$ cat config.mk
export PLATFORM = asap7
export DESIGN_NAME = spike_rate_decoder
export DESIGN_NICKNAME = d
export VERILOG_FILES = /design/src/rtl/spike_rate_decoder.sv
export SDC_FILE = /design/constraint.sdc
export NUM_CORES = 1
export LEC_CHECK = 0
export BUFFER_PORTS_ARGS = -buffer_cell BUFx4_ASAP7_75t_R
export CAP_MARGIN = 20
export CORE_UTILIZATION = 55
export CORNER = BC
export DETAILED_ROUTE_END_ITERATION = 16
export GPL_ROUTABILITY_DRIVEN = 0
export PLACE_DENSITY = 0.86
export SETUP_SLACK_MARGIN = 30.0
export SLEW_MARGIN = 15
export SYNTH_ARGS = -nofsm -noshare
export SYNTH_HDL_FRONTEND = slang
export SYNTH_SLANG_ARGS = --single-unit
$ cat constraint.sdc
# times in ps, capacitances in fF
create_clock -name clk -period 220 [get_ports clk]
set_clock_uncertainty 10 [all_clocks]
set_input_delay 0 -clock clk [delete_from_list [all_inputs] [get_ports clk]]
set_output_delay 0 -clock clk [all_outputs]
set_load 5 [all_outputs]
$ cat src/rtl/spike_rate_decoder.sv
//------------------------------------------------------------------------------
// Module      : spike_rate_decoder
// Description : Counts spikes over a fixed window of enabled cycles and scales
//               the count to a 0..2^OUT_W-1 rate estimate, offered through a
//               1-deep valid/ready output buffer with a sticky overrun flag.
//               Optional macro SPIKE_DEC_SMOOTH_EN adds an EMA smoother
//               (shift ALPHA_SH) on the window results.
// Revision    : 1.0 - initial release
//------------------------------------------------------------------------------
`default_nettype none

module spike_rate_decoder #(
  parameter int N_CH     = 1,
  parameter int WINDOW   = 32,
  parameter int OUT_W    = 16,
  parameter int ALPHA_SH = 2
) (
  input  logic             clk,
  input  logic             rst,          // asynchronous, active-low
  input  logic             enable,
  input  logic             clear,
  input  logic [N_CH-1:0]  spike_in,
  output logic             out_valid,
  input  logic             out_ready,
  output logic [OUT_W-1:0] out_data,
  output logic             window_done,
  output logic             overrun
);

  localparam int c_TOTAL = WINDOW * N_CH;
  localparam int c_CNT_W = $clog2(c_TOTAL + 1);
  localparam int c_IDX_W = (WINDOW > 1) ? $clog2(WINDOW) : 1;
  localparam int c_LOG2  = $clog2(c_TOTAL);
  localparam int c_SH    = OUT_W - c_LOG2;

  // Elaboration-time guards on the parameter set
  if ((c_TOTAL & (c_TOTAL - 1)) != 0 || c_TOTAL > 65536 || c_SH < 0) begin : g_bad_window
    $error("spike_rate_decoder: WINDOW*N_CH must be a power of two <= 2^OUT_W");
  end
  if (ALPHA_SH < 1 || ALPHA_SH > 8) begin : g_bad_alpha
    $error("spike_rate_decoder: ALPHA_SH must be in 1..8");
  end

  logic [c_IDX_W-1:0] r_idx;
  logic [c_CNT_W-1:0] r_cnt;
  logic [OUT_W-1:0]   r_data;
  logic               r_valid;
  logic               r_done;
  logic               r_overrun;

  logic [c_CNT_W-1:0] w_pop;
  logic [c_CNT_W-1:0] w_cnt_next;
  logic               w_last;
  logic [OUT_W-1:0]   w_raw;
  logic [OUT_W-1:0]   w_result;
  logic               w_consume;

  // Number of spike lines active this cycle
  always_comb begin
    w_pop = '0;
    for (int i = 0; i < N_CH; i++) begin
      w_pop = w_pop + c_CNT_W'(spike_in[i]);
    end
  end

  assign w_cnt_next = r_cnt + w_pop;
  assign w_last     = (r_idx == c_IDX_W'(WINDOW - 1));
  assign w_consume  = r_valid & out_ready;

  // A full window cannot be represented after the shift, so it saturates
  assign w_raw = (w_cnt_next == c_CNT_W'(c_TOTAL)) ? {OUT_W{1'b1}}
                                                   : (OUT_W'(w_cnt_next) << c_SH);

`ifdef SPIKE_DEC_SMOOTH_EN
  logic signed [OUT_W:0] w_diff;
  logic signed [OUT_W:0] w_step;
  logic signed [OUT_W:0] w_sum;

  // EMA step toward the new raw value; r_data doubles as the ema state
  always_comb begin
    w_diff   = $signed({1'b0, w_raw}) - $signed({1'b0, r_data});
    w_step   = w_diff >>> ALPHA_SH;
    w_sum    = $signed({1'b0, r_data}) + w_step;
    w_result = w_sum[OUT_W-1:0];
  end
`else
  assign w_result = w_raw;
`endif

  // Window counting, result load, handshake and overrun tracking
  always_ff @(posedge clk or negedge rst) begin
    if (!rst) begin
      r_idx     <= '0;
      r_cnt     <= '0;
      r_data    <= '0;
      r_valid   <= 1'b0;
      r_done    <= 1'b0;
      r_overrun <= 1'b0;
    end else if (clear) begin
      r_idx     <= '0;
      r_cnt     <= '0;
      r_valid   <= 1'b0;
      r_done    <= 1'b0;
      r_overrun <= 1'b0;
`ifdef SPIKE_DEC_SMOOTH_EN
      r_data    <= '0;
`endif
    end else begin
      r_done <= 1'b0;
      if (enable && w_last) begin
        // Window ends: load the result; a same-edge consume frees the slot
        r_idx   <= '0;
        r_cnt   <= '0;
        r_data  <= w_result;
        r_valid <= 1'b1;
        r_done  <= 1'b1;
        if (r_valid && !out_ready) begin
          r_overrun <= 1'b1;
        end
      end else begin
        if (enable) begin
          r_idx <= r_idx + c_IDX_W'(1);
          r_cnt <= w_cnt_next;
        end
        if (w_consume) begin
          r_valid <= 1'b0;
        end
      end
    end
  end

  assign out_valid   = r_valid;
  assign out_data    = r_data;
  assign window_done = r_done;
  assign overrun     = r_overrun;

endmodule

`default_nettype wire
[After elaboration in Yosys (flattened, before gate mapping)]
Cells that the tools add are included.
Storage, ports and cells
  register bits: 30
  latch bits: 0
  memory bits (writable): 0
  ROM bits: 0
  input port bits: 6
  output and inout bits: 19
  logic and storage cells: 36
  memories: 0
Operators by class
  $add $sub $neg: 2
  $mul: 0
  div/mod/pow operators: 0
  magnitude comparators: 0
  eq/ne operators: 2
  shift operators: 0
  multiplexer cells: 15
  bitwise logic cells: 2
  reductions and logical operators: 9
Operator list (number)
  $mux W6: 3
  $mux W16: 1
  $mux W5: 3
  $mux W1: 8
  $add A6 B1 Y6: 1
  $eq A6 B6 Y1 const B: 1
  $reduce_bool A3 Y1: 2
  $add A5 B1 Y5 const B: 1
  $eq A5 B5 Y1 const B: 1
  $reduce_and A2 Y1: 2
  $reduce_bool A2 Y1: 2
  $logic_and A1 B1 Y1: 2
  $and A1 B1 Y1: 1
  $logic_not A1 Y1: 1
  $not A1 Y1: 1

[Logic depth before layout (Yosys ltp)]
Gate-level depths: netlist of run 1.
  depth in word-level cells: 5
  depth in mapped cells: 5
  mapped depth without buffers: 4

[Least setup slack after synthesis of run 1]
No wires, ideal clock.
  path type: register -> register
  start: reg r_idx[3]
  end: reg r_data[12] (netlist: out_data[12])
  setup time: 8.5 ps
  data arrival time: 165.2 ps
  required time: 201.5 ps
  setup slack: 36.3 ps
  stages on the path, launching flop included: 6
  buffers on the path: 1
  clock period less this slack: 183.7 ps
  path through: DFFASRHQNx1 OR2x2 OR5x1 BUFx6f AOI211x1 AOI22x1
Between the ends
  longest elaborated chain between the ends: 3
Ends and longest elaborated chain
  start, declared: line 44  | logic [c_IDX_W-1:0] r_idx;
  start signal, assigned: line 122  | r_idx <= r_idx + c_IDX_W'(1);
  $eq A5 B5 Y1: line 67  | assign w_last = (r_idx == c_IDX_W'(WINDOW - 1));
  $logic_and A1 B1 Y1: line 110  | if (enable && w_last) begin
  $reduce_and A2 Y1 (no source line)
  end signal, assigned: line 114  | r_data <= w_result;
  end, declared: line 46  | logic [OUT_W-1:0] r_data;
No other way between the ends.
A chain may end at the register's enable or synchronous reset.

[Worst setup path in the final report of run 1]
  start: reg r_idx[1]
  end: reg r_overrun (netlist: overrun)
Between the ends
  longest elaborated chain between the ends: 4
Ends and longest elaborated chain
  $eq A5 B5 Y1: line 67
  $logic_and A1 B1 Y1: line 110
  $reduce_bool A2 Y1 (no source line)
  $reduce_and A2 Y1 (no source line)
  end signal, assigned: line 98  | r_overrun <= 1'b0;
  end signal, assigned: line 104  | r_overrun <= 1'b0;
  end signal, assigned: line 118  | r_overrun <= 1'b1;
  end, declared: line 49  | logic r_overrun;
No other way between the ends.

==> results.cfg, run 1 <==
[worst_hold_path]
min_to = out_data[11]
worstHoldStart = spike_in
hp-class = in2reg
hold_depth = 4

[route]
dr.pass1.iters = 4
final_antenna_net_count = 0
route.vias.total = 1203
drc = 0
vias_per_cell = 5.621
drt-wirelength-per-cell_um = 1.346
postRouteWirelength_um = 288
drt_iter0_markers = 45

[global_routing]
gr-total-overflow = 0
grt_max_degree = 21
grt_usage = 0.06565
grt_pass1_vias = 1131
grt_pass1_wl_um = 496

[sta]
min_period_ps = 186.9
drv_slew = 0
worst_pin_slew_ps = 59.29
layout_setup_ws_ps = 33.12
finalSetupViolCount = 0
finalHoldViolCount = 0
maxSlewHeadroom = 0.8147
fmax_mhz = 5351
fin_crit_sh = 0.8495
grt_setup_unrepaired = no
setup_tns_ps = 0

[cts]
clk_pin_slew_ps = 27
clk_latency_ps = 35
htreeDepth = 1
cts_root_buffer = BUFx2
clock-sinks = 20
clock_path_buffers = 2
ctsResizeCount = 0
numCtsBuffers = 3
cts_tree = done

[outcome]
status = complete, no violations

[place]
place_ws_ps = 28.73
placed_area_um2 = 20.06
hpwl_um = 205.4
port_buffers = 24

[floorplan]
fp.dieH_um = 7.499
ios = 25
die_w_um = 7.499
row_count = 20
fp.coreArea_um2 = 29.45
start_util = 0.5649
die-area_um2 = 56.24

[critical_path]
critPathMaxFanout = 8
crit-reg2reg-launch = r_idx[1]
path_cells = OR2x2 -> OR4x2 -> OR3x1 -> AOI21x1 -> BUFx2
cp-end-kind = flop
slowest_stage = DFFASRHQNx1
r2r_cells = 5
regToRegSetupSlack_ps = 33
cp-start-kind = flop
crit_arrival_ps = 199
critical_path_class = reg2reg
r2r_end = overrun
critPathMaxStageDelay_ps = 52
cp_data_required_time_ps = 232

[synth]
synth.avg_cell_area_um2 = 0.1398
synth.most_common_cell = DFFASRHQNx1
synth_warnings = 1
synth_cells = 119
synth_top_area_cell = DFFASRHQNx1
ys_seq_elements = 20
synth_common_cells = DFFASRHQNx1 (20), INVx1 (18), BUFx2 (12)
synth_top_area_frac = 0.4557
synth_area_um2 = 16.64
synth_area_leaders = DFFASRHQNx1 (46%), BUFx2 (5.3%), INVx1 (4.7%), XNOR2x2 (3.9%), NAND2x1 (3.7%)
synth_flop_cell = DFFASRHQNx1
async_flop_share = 1.000
ys_types = 31
synth-seq-area-share = 0.4557

[cells_and_area]
antenna_cells = 0
fin_area_um2 = 22.03
final_nets = 181
drive_above_1_share = 0.4195
syn2layout_area_growth_pct = 32.43

[job]
maxCapViolations = 0

[power]
peakVddDrop_mv = 6.801
power_leakage_nw = 12.53
power.density_nw_per_um2 = 9914
[cells in the final DEF (no fill, tap or decap), drive strengths merged, types with 2 or more instances in the layout]
master	synthesis	final
BUF	14	49
DFFASRHQN	20	20
TIEHI	1	20
INV	19	20
NAND2	7	7
AND2	6	6
NOR2	6	6
AND4	5	5
OR2	4	4
XNOR2	4	4
AOI22	4	4
AO21	4	4
AND3	4	4
OR3	3	3
AO32	3	3
OR5	2	2
AOI21	2	2
OA211	2	2
OR4	2	2
[worst max-delay path, delay by kind of cell, from the launching register on]
| family | cells | cell delay, ps |
|---|---|---|
| simple gates | 3 | 87 |
| buf+inv | 1 | 14 |
| compound gates | 1 | 9 |
| flops | 1 | 52 |
[power by group]
part	switching (W)	total, W	internal, W
Combinational	0.0000302	0.0000556	0.0000254
Clock	0.0000439	0.0000652	0.0000212
Sequential	0.00000404	0.0000977	0.0000937
[how the worst max path moves through the flow]
stage / start / end / depth (start not counted)
3_5_place_dp: r_cnt[0] / out_data[14] / 4
5_1_grt: r_idx[3] / out_valid / 6
3_3_place_gp: r_cnt[0] / out_data[13] / 4
4_1_cts: r_idx[3] / out_data[12] / 4
2_1_floorplan: r_idx[3] / out_data[12] / 5
6_report: r_idx[1] / overrun / 5
[flip-flops by register name (all words and copies together), names as in the netlist]
| register | flops |
|---|---|
| out_data | 6 |
| r_cnt | 6 |
| r_idx | 5 |
| out_valid | 1 |
| overrun | 1 |
| window_done | 1 |
[logic make-up (layout without fill, tap and decap cells)]
logic type	count (synthesis)	after routing	share of synthesized area
buf+inv	33	69	0.1174
flops	20	20	0.4557
compound gates	21	21	0.1595
xor+xnor	5	5	0.04820
simple gates	39	39	0.2165
other cells	1	20	0.002629
[layer usage]
layer  GRT usage  up-vias  wire, µm
M3        0.1353       70       143
M6             0        0         0
M5       0.02000        0         7
M7             0        -         0
M1             -      477         -
M4       0.02321        9        29
M2        0.1421      647       108
[cell type report]
type / count / area [µm²]
flip-flops and latches: 20 / 7.582
repair buffers: 46 / 4.214
inverters: 19 / 0.8456
multi-input cells: 65 / 7.057
clock inverters: 1 / 0.07290
well taps: 40 / 1.166
clock buffers: 3 / 0.2187
fillers: 143 / 7.421
tie cells: 20 / 0.8748
[metrics by stage]
step                hold WS (ps)  instances  power [W]    util
finish                     3.668        214  0.0002184  0.7480
global route               4.268        214  0.0002251  0.7480
CTS                        3.383        211  0.0002186  0.7371
detailed placement       -0.9602        189  0.0001496  0.6812
global placement         -0.5443        189  0.0001489  0.6812
floorplan                 -26.90        138  0.0001357       -
[timing repair]
action | 4_1_cts | 5_1_grt
pin swaps | 0 | 2
setup buffers | 3 | 3
hold buffers | 15 | 0
endpoints found under the hold margin | 37 | 0
setup endpoints to repair | 5 | 3
Note: power is estimated with default switching activity, not from simulation.
==> run 2, diff against run 1 <==
--- a/config.mk
+++ b/config.mk
@@ -5,13 +5,14 @@
 export SDC_FILE = /design/constraint.sdc
 export NUM_CORES = 1
 export LEC_CHECK = 0
+export ABC_AREA = 1
 export BUFFER_PORTS_ARGS = -buffer_cell BUFx4_ASAP7_75t_R
 export CAP_MARGIN = 20
-export CORE_UTILIZATION = 55
+export CORE_UTILIZATION = 50
 export CORNER = BC
 export DETAILED_ROUTE_END_ITERATION = 16
 export GPL_ROUTABILITY_DRIVEN = 0
-export PLACE_DENSITY = 0.86
+export PLACE_DENSITY = 0.83
 export SETUP_SLACK_MARGIN = 30.0
 export SLEW_MARGIN = 15
 export SYNTH_ARGS = -nofsm -noshare
==> constraint.sdc (replaced) <==
# times in ps, capacitances in fF
create_clock -name clk -period 160 [get_ports clk]
set_clock_uncertainty 10 [all_clocks]
set_input_delay 0 -clock clk [delete_from_list [all_inputs] [get_ports clk]]
set_output_delay 0 -clock clk [all_outputs]
set_load 5 [all_outputs]
==> results.cfg, run 2 <==
[synth]
ys_types = 24
synth_warnings = 1
synth_top_area_frac = 0.4298
synth_area_leaders = DFFASRHQNx1 (43%), NAND2x1 (12%), INVx1 (5.7%), OAI22x1 (5.0%), BUFx2 (4.1%)
synth_flop_cell = DFFASRHQNx1
synth_cells = 127
synth_common_cells = NAND2x1 (24), INVx1 (23), DFFASRHQNx1 (20)
synth.avg_cell_area_um2 = 0.1389
async_flop_share = 1.000
ys_seq_elements = 20
synth_top_area_cell = DFFASRHQNx1
synth-seq-area-share = 0.4298
synth_area_um2 = 17.64
synth.most_common_cell = NAND2x1

[cells_and_area]
final_common_cell = BUFx3
num-fill-cells = 133
antenna_cells = 0
finalNonFillerCells = 248
final_nets = 213
drive_above_1_share = 0.4417
layout_common_cells = BUFx3 (26), NAND2x1 (22), INVx1 (20), DFFASRHQNx1 (20), TIEHIx1 (20)
syn2layout_area_growth_pct = 49.34

[cts]
cts_tree = done
clock_path_buffers = 2
clk_latency_ps = 35
clk_pin_slew_ps = 25
cts_root_buffer = BUFx2
htreeDepth = 1
clock-sinks = 20
numCtsBuffers = 3

[route]
route.vias.total = 1314
dr.pass1.iters = 2
drt_iter0_markers = 15
vias_per_cell = 5.298
postRouteWirelength_um = 343
drt-wirelength-per-cell_um = 1.383
final_antenna_net_count = 0
drc = 0

[sta]
maxSlewHeadroom = 0.8032
setup_tns_ps = -238.9
drv_slew = 0
grt_setup_unrepaired = yes
finalSetupViolCount = 15
layout_setup_ws_ps = -22.73
finalHoldViolCount = 0
fin_crit_sh = 1.142
worst_pin_slew_ps = 62.97
min_period_ps = 182.7
worst_hold_slack_ps = 3.525
fmax_mhz = 5473

[place]
place_ws_ps = -20.91
hpwl_um = 248.7
port_buffers = 24
placed_cells_incl_taps = 223

[power]
p_comb_frac = 0.303
power_leakage_nw = 17.62
swShare = 0.3366
power.internal_w = 0.0002403
p_total_w = 0.0003622
power.density_nw_per_um2 = 13750
peakVddDrop_mv = 9.555
clkPwrFrac = 0.309
switching_power_w = 0.0001219
power.sequential.fraction = 0.388

[global_routing]
grt_usage = 0.07327
grt_pass1_wl_um = 562
grt_max_degree = 21
grt_pass1_vias = 1265
gr-total-overflow = 0

[outcome]
violations = negative setup slack
status = finished with violations

[floorplan]
ios = 25
start_util = 0.5286
fp.dieH_um = 7.940
die-area_um2 = 63.04
fp.coreArea_um2 = 33.37
die_w_um = 7.940
row_count = 21

[critical_path]
cp_data_required_time_ps = 172
cp-start-kind = flop
critPathMaxFanout = 4
critical_path_class = reg2reg
crit_arrival_ps = 195
r2r_cells = 7
cp-end-kind = flop

[worst_hold_path]
hold_depth = 4
hp-class = in2reg

[job]
maxCapViolations = 0
-- run 2: changes by cell type after synthesis, moves of 3 or more --
| cell | before | now |
|---|---|---|
| XNOR2x2 | 4 | 1 |
| AND2x2 | 6 | 2 |
| OR2x2 | 4 | 0 |
| INVx1 | 18 | 23 |
| OR3x1 | 3 | 0 |
| AOI21x1 | 2 | 5 |
| NAND3x1 | 0 | 3 |
| NOR2x2 | 0 | 3 |
| NAND2x1 | 7 | 24 |
| OAI22x1 | 0 | 6 |
| AND4x1 | 4 | 0 |
| AOI22x1 | 4 | 0 |
-- run 2: layout make-up --
type	instances	area, µm²	area share
Tie cell	20	0.8748	0.03320
Tap cell	42	1.225	0.04649
Multi-Input combinational cell	71	8.340	0.3165
Clock buffer	4	0.3937	0.01494
Timing Repair inverter	1	0.05832	0.002214
Inverter	24	1.137	0.04317
Timing Repair Buffer	66	6.736	0.2557
Sequential cell	20	7.582	0.2878
-- run 2: cells by family (layout without fill, tap and decap cells) --
kind of cell              count (synthesis)  in the layout  share of synthesized area
buffers and inverters                    35             95                     0.1091
and+or+nand+nor                          49             49                     0.3033
xor gates and xnor gates                  3              3                    0.02727
DFF                                      20             20                     0.4298
other                                     1             20                   0.002479
AOI/OAI and AO/OA                        19             19                     0.1281
-- run 2: metal layers --
metal  vias to the layer above  track usage  wire [µm]
M7                           -            0          0
M6                           0            0          0
M5                           0      0.02143          8
M4                          11      0.02342         30
M3                          70       0.1660        190
M2                         716       0.1432        114
M1                         517            -          -
-- run 2: what timing repair did --
| item | in CTS | in global routing |
|---|---|---|
| gates resized for setup | 25 | 5 |
| endpoints found under the hold margin | 34 | 0 |
| hold buffers | 11 | 0 |
| setup buffers | 4 | 5 |
| setup endpoints to repair | 29 | 30 |
| gates cloned | 1 | 0 |
| pin swaps | 13 | 5 |
-- run 2: power by group through the flow --
stage	sequential [W]	clock, W	combinational, W
3_5_place_dp	0.000144	0	0.0000881
2_1_floorplan	0.000149	0	0.0000526
5_1_grt	0.000141	0.000119	0.000114
3_3_place_gp	0.000144	0	0.0000862
6_report	0.000140	0.000112	0.000110
4_1_cts	0.000140	0.000113	0.0000998
-- run 2: worst paths after layout --
check | startpoint | to | slack [ps]
min in group asynchronous | rst | overrun | 10
hold / removal | clear | window_done | 4
max in group asynchronous | rst | r_cnt[1] | 115
setup reg to reg | r_cnt[0] | out_data[13] | -23
hold reg to reg | r_cnt[5] | r_cnt[5] | 30
setup / recovery | r_cnt[0] | out_data[13] | -23
-- run 2: worst max-delay path, stage by stage (launching register included) --
cell and delay (ps):
DFFASRHQNx1 57, NOR2x2 22, NAND2x2 13, BUFx6f 14, OAI21x1 10, AOI21x1 19, NAND2x1 13, AOI21x1 11
-- run 2: metrics by stage --
step,cell area [µm²],utilization
after detailed placement,23.49,0.7038
final,26.35,0.7894
after global placement,23.49,0.7038
after floorplan,18.68,-
after global routing,26.35,0.7894
after CTS,25.66,0.7689
==> run 3, diff against run 2 <==
--- a/config.mk
+++ b/config.mk
@@ -8,12 +8,12 @@
 export ABC_AREA = 1
 export BUFFER_PORTS_ARGS = -buffer_cell BUFx4_ASAP7_75t_R
 export CAP_MARGIN = 20
+export CORE_MARGIN = 3
 export CORE_UTILIZATION = 50
 export CORNER = BC
 export DETAILED_ROUTE_END_ITERATION = 16
 export GPL_ROUTABILITY_DRIVEN = 0
 export PLACE_DENSITY = 0.83
-export SETUP_SLACK_MARGIN = 30.0
 export SLEW_MARGIN = 15
 export SYNTH_ARGS = -nofsm -noshare
 export SYNTH_HDL_FRONTEND = slang
==> results.cfg, run 3 (synthesis gave the netlist of run 2 again) <==
[route]
vias_per_cell = 5.282
wl_m3_um = 201
postRouteWirelength_um = 390
dr.pass1.iters = 2
route.vias.total = 1294
drt-m2-wl_um = 130
drc = 0
drt_iter0_markers = 22
wl_m4_um = 44
drt-wirelength-per-cell_um = 1.592
final_antenna_net_count = 0

[cts]
clk_latency_ps = 35
cts_root_buffer = BUFx2
clock-sinks = 20
cts_tree = done
clk_pin_slew_ps = 26
htreeDepth = 1
numCtsBuffers = 3
clock_path_buffers = 2

[sta]
finalSetupViolCount = 15
layout_setup_ws_ps = -24.20
finalHoldViolCount = 0
drv_slew = 0
fmax_mhz = 5429
fin_crit_sh = 1.151
maxSlewHeadroom = 0.7968
grt_setup_unrepaired = yes
worst_hold_slack_ps = 2.631
worst_pin_slew_ps = 65.02
setup_tns_ps = -304.4
min_period_ps = 184.2

[critical_path]
cp_data_required_time_ps = 175
crit_arrival_ps = 199
r2r_cells = 6
critPathMaxFanout = 4
critical_path_class = reg2reg
cp-start-kind = flop
r2r_end = out_data[11]
cp-end-kind = flop
crit-reg2reg-launch = r_cnt[0]
regToRegSetupSlack_ps = -24

[place]
placed_area_um2 = 23.43
port_buffers = 24
hpwl_um = 299.5

[floorplan]
row_count = 21
ios = 25
fp.dieH_um = 11.94
die-area_um2 = 142.6
die_w_um = 11.94
start_util = 0.5286
fp.coreArea_um2 = 33.37

[power]
p_total_w = 0.0003640
peakVddDrop_mv = 10.39
power.density_nw_per_um2 = 14350
power_leakage_nw = 15.54

[cells_and_area]
drive_above_1_share = 0.4236
antenna_cells = 0
fin_util = 0.7597
layout_common_cells = BUFx3 (26), BUFx4 (24), NAND2x1 (23)
final_common_cell = BUFx3
fin_area_um2 = 25.35
final_nets = 210
syn2layout_area_growth_pct = 43.72

[global_routing]
grt_pass1_wl_um = 600
grt_max_degree = 21
gr-total-overflow = 0
grt_usage = 0.03336
grt_pass1_vias = 1259

[outcome]
status = finished with violations
violations = negative setup slack

[worst_hold_path]
min_to = window_done
worstHoldStart = clear
hp-class = in2reg
hold_depth = 4

[job]
maxCapViolations = 0
## run 3: cell types whose count changed in the layout (fill, tap and decap cells not counted), sizes merged
cell  delta
BUF      -2
INV      -1
## run 3: cell type report
cell class	count	area [µm²]
clock buffers	4	0.3937
fillers	143	8.019
inverters	24	1.108
multi-input cells	71	8.281
flip-flops and latches	20	7.582
well taps	42	1.225
tie cells	20	0.8748
repair buffers	64	5.890
## run 3: worst max path at each step
| stage | end | slack (ps) | depth (start not counted) | start |
|---|---|---|---|---|
| floorplan | r_cnt[0] | -21 | 6 | r_idx[1] |
| detailed placement | out_data[15] | -22 | 6 | r_cnt[0] |
| CTS | out_data[11] | -23 | 6 | r_cnt[0] |
| global route | out_data[14] | -32 | 6 | r_cnt[0] |
| finish | out_data[11] | -24 | 6 | r_cnt[0] |
| global placement | out_data[10] | -17 | 6 | r_cnt[0] |
## run 3: report_power, final
part | switching (W) | internal [W] | total, W
Clock | 0.0000594 | 0.0000536 | 0.000113
Sequential | 0.00000890 | 0.000132 | 0.000141
Combinational | 0.0000550 | 0.0000548 | 0.000110
Total | 0.000123 | 0.000241 | 0.000364
## run 3: metrics by stage
stage	setup slack, ps	std cells
final	-24.20	245
after global routing	-31.95	245
after CTS	-23.17	241
after detailed placement	-21.86	223
after global placement	-17.45	223
after floorplan	-20.59	146
## run 3: per-layer routing
layer / global-route usage / share of wire
M2: 0.06748 / 0.33
M3: 0.06846 / 0.52
M4: 0.01342 / 0.11
M5: 0.01276 / 0.036
M6: 0 / 0
M7: 0 / 0
## run 3: timing repair
action	CTS	global route
gates cloned	0	0
setup endpoints to repair	13	15
resized for setup	0	3
setup buffers	2	4
hold endpoints to repair	37	0
hold buffers	12	0
pin swaps	10	6
## run 3: worst max-delay path, cell delays in order, from the launching register on
cell,delay (ps)
DFFASRHQNx1,57
NOR2x2,21
NAND2x2,15
XOR2x2,24
AOI21x1,19
NAND3x2,14
NAND2x1,12
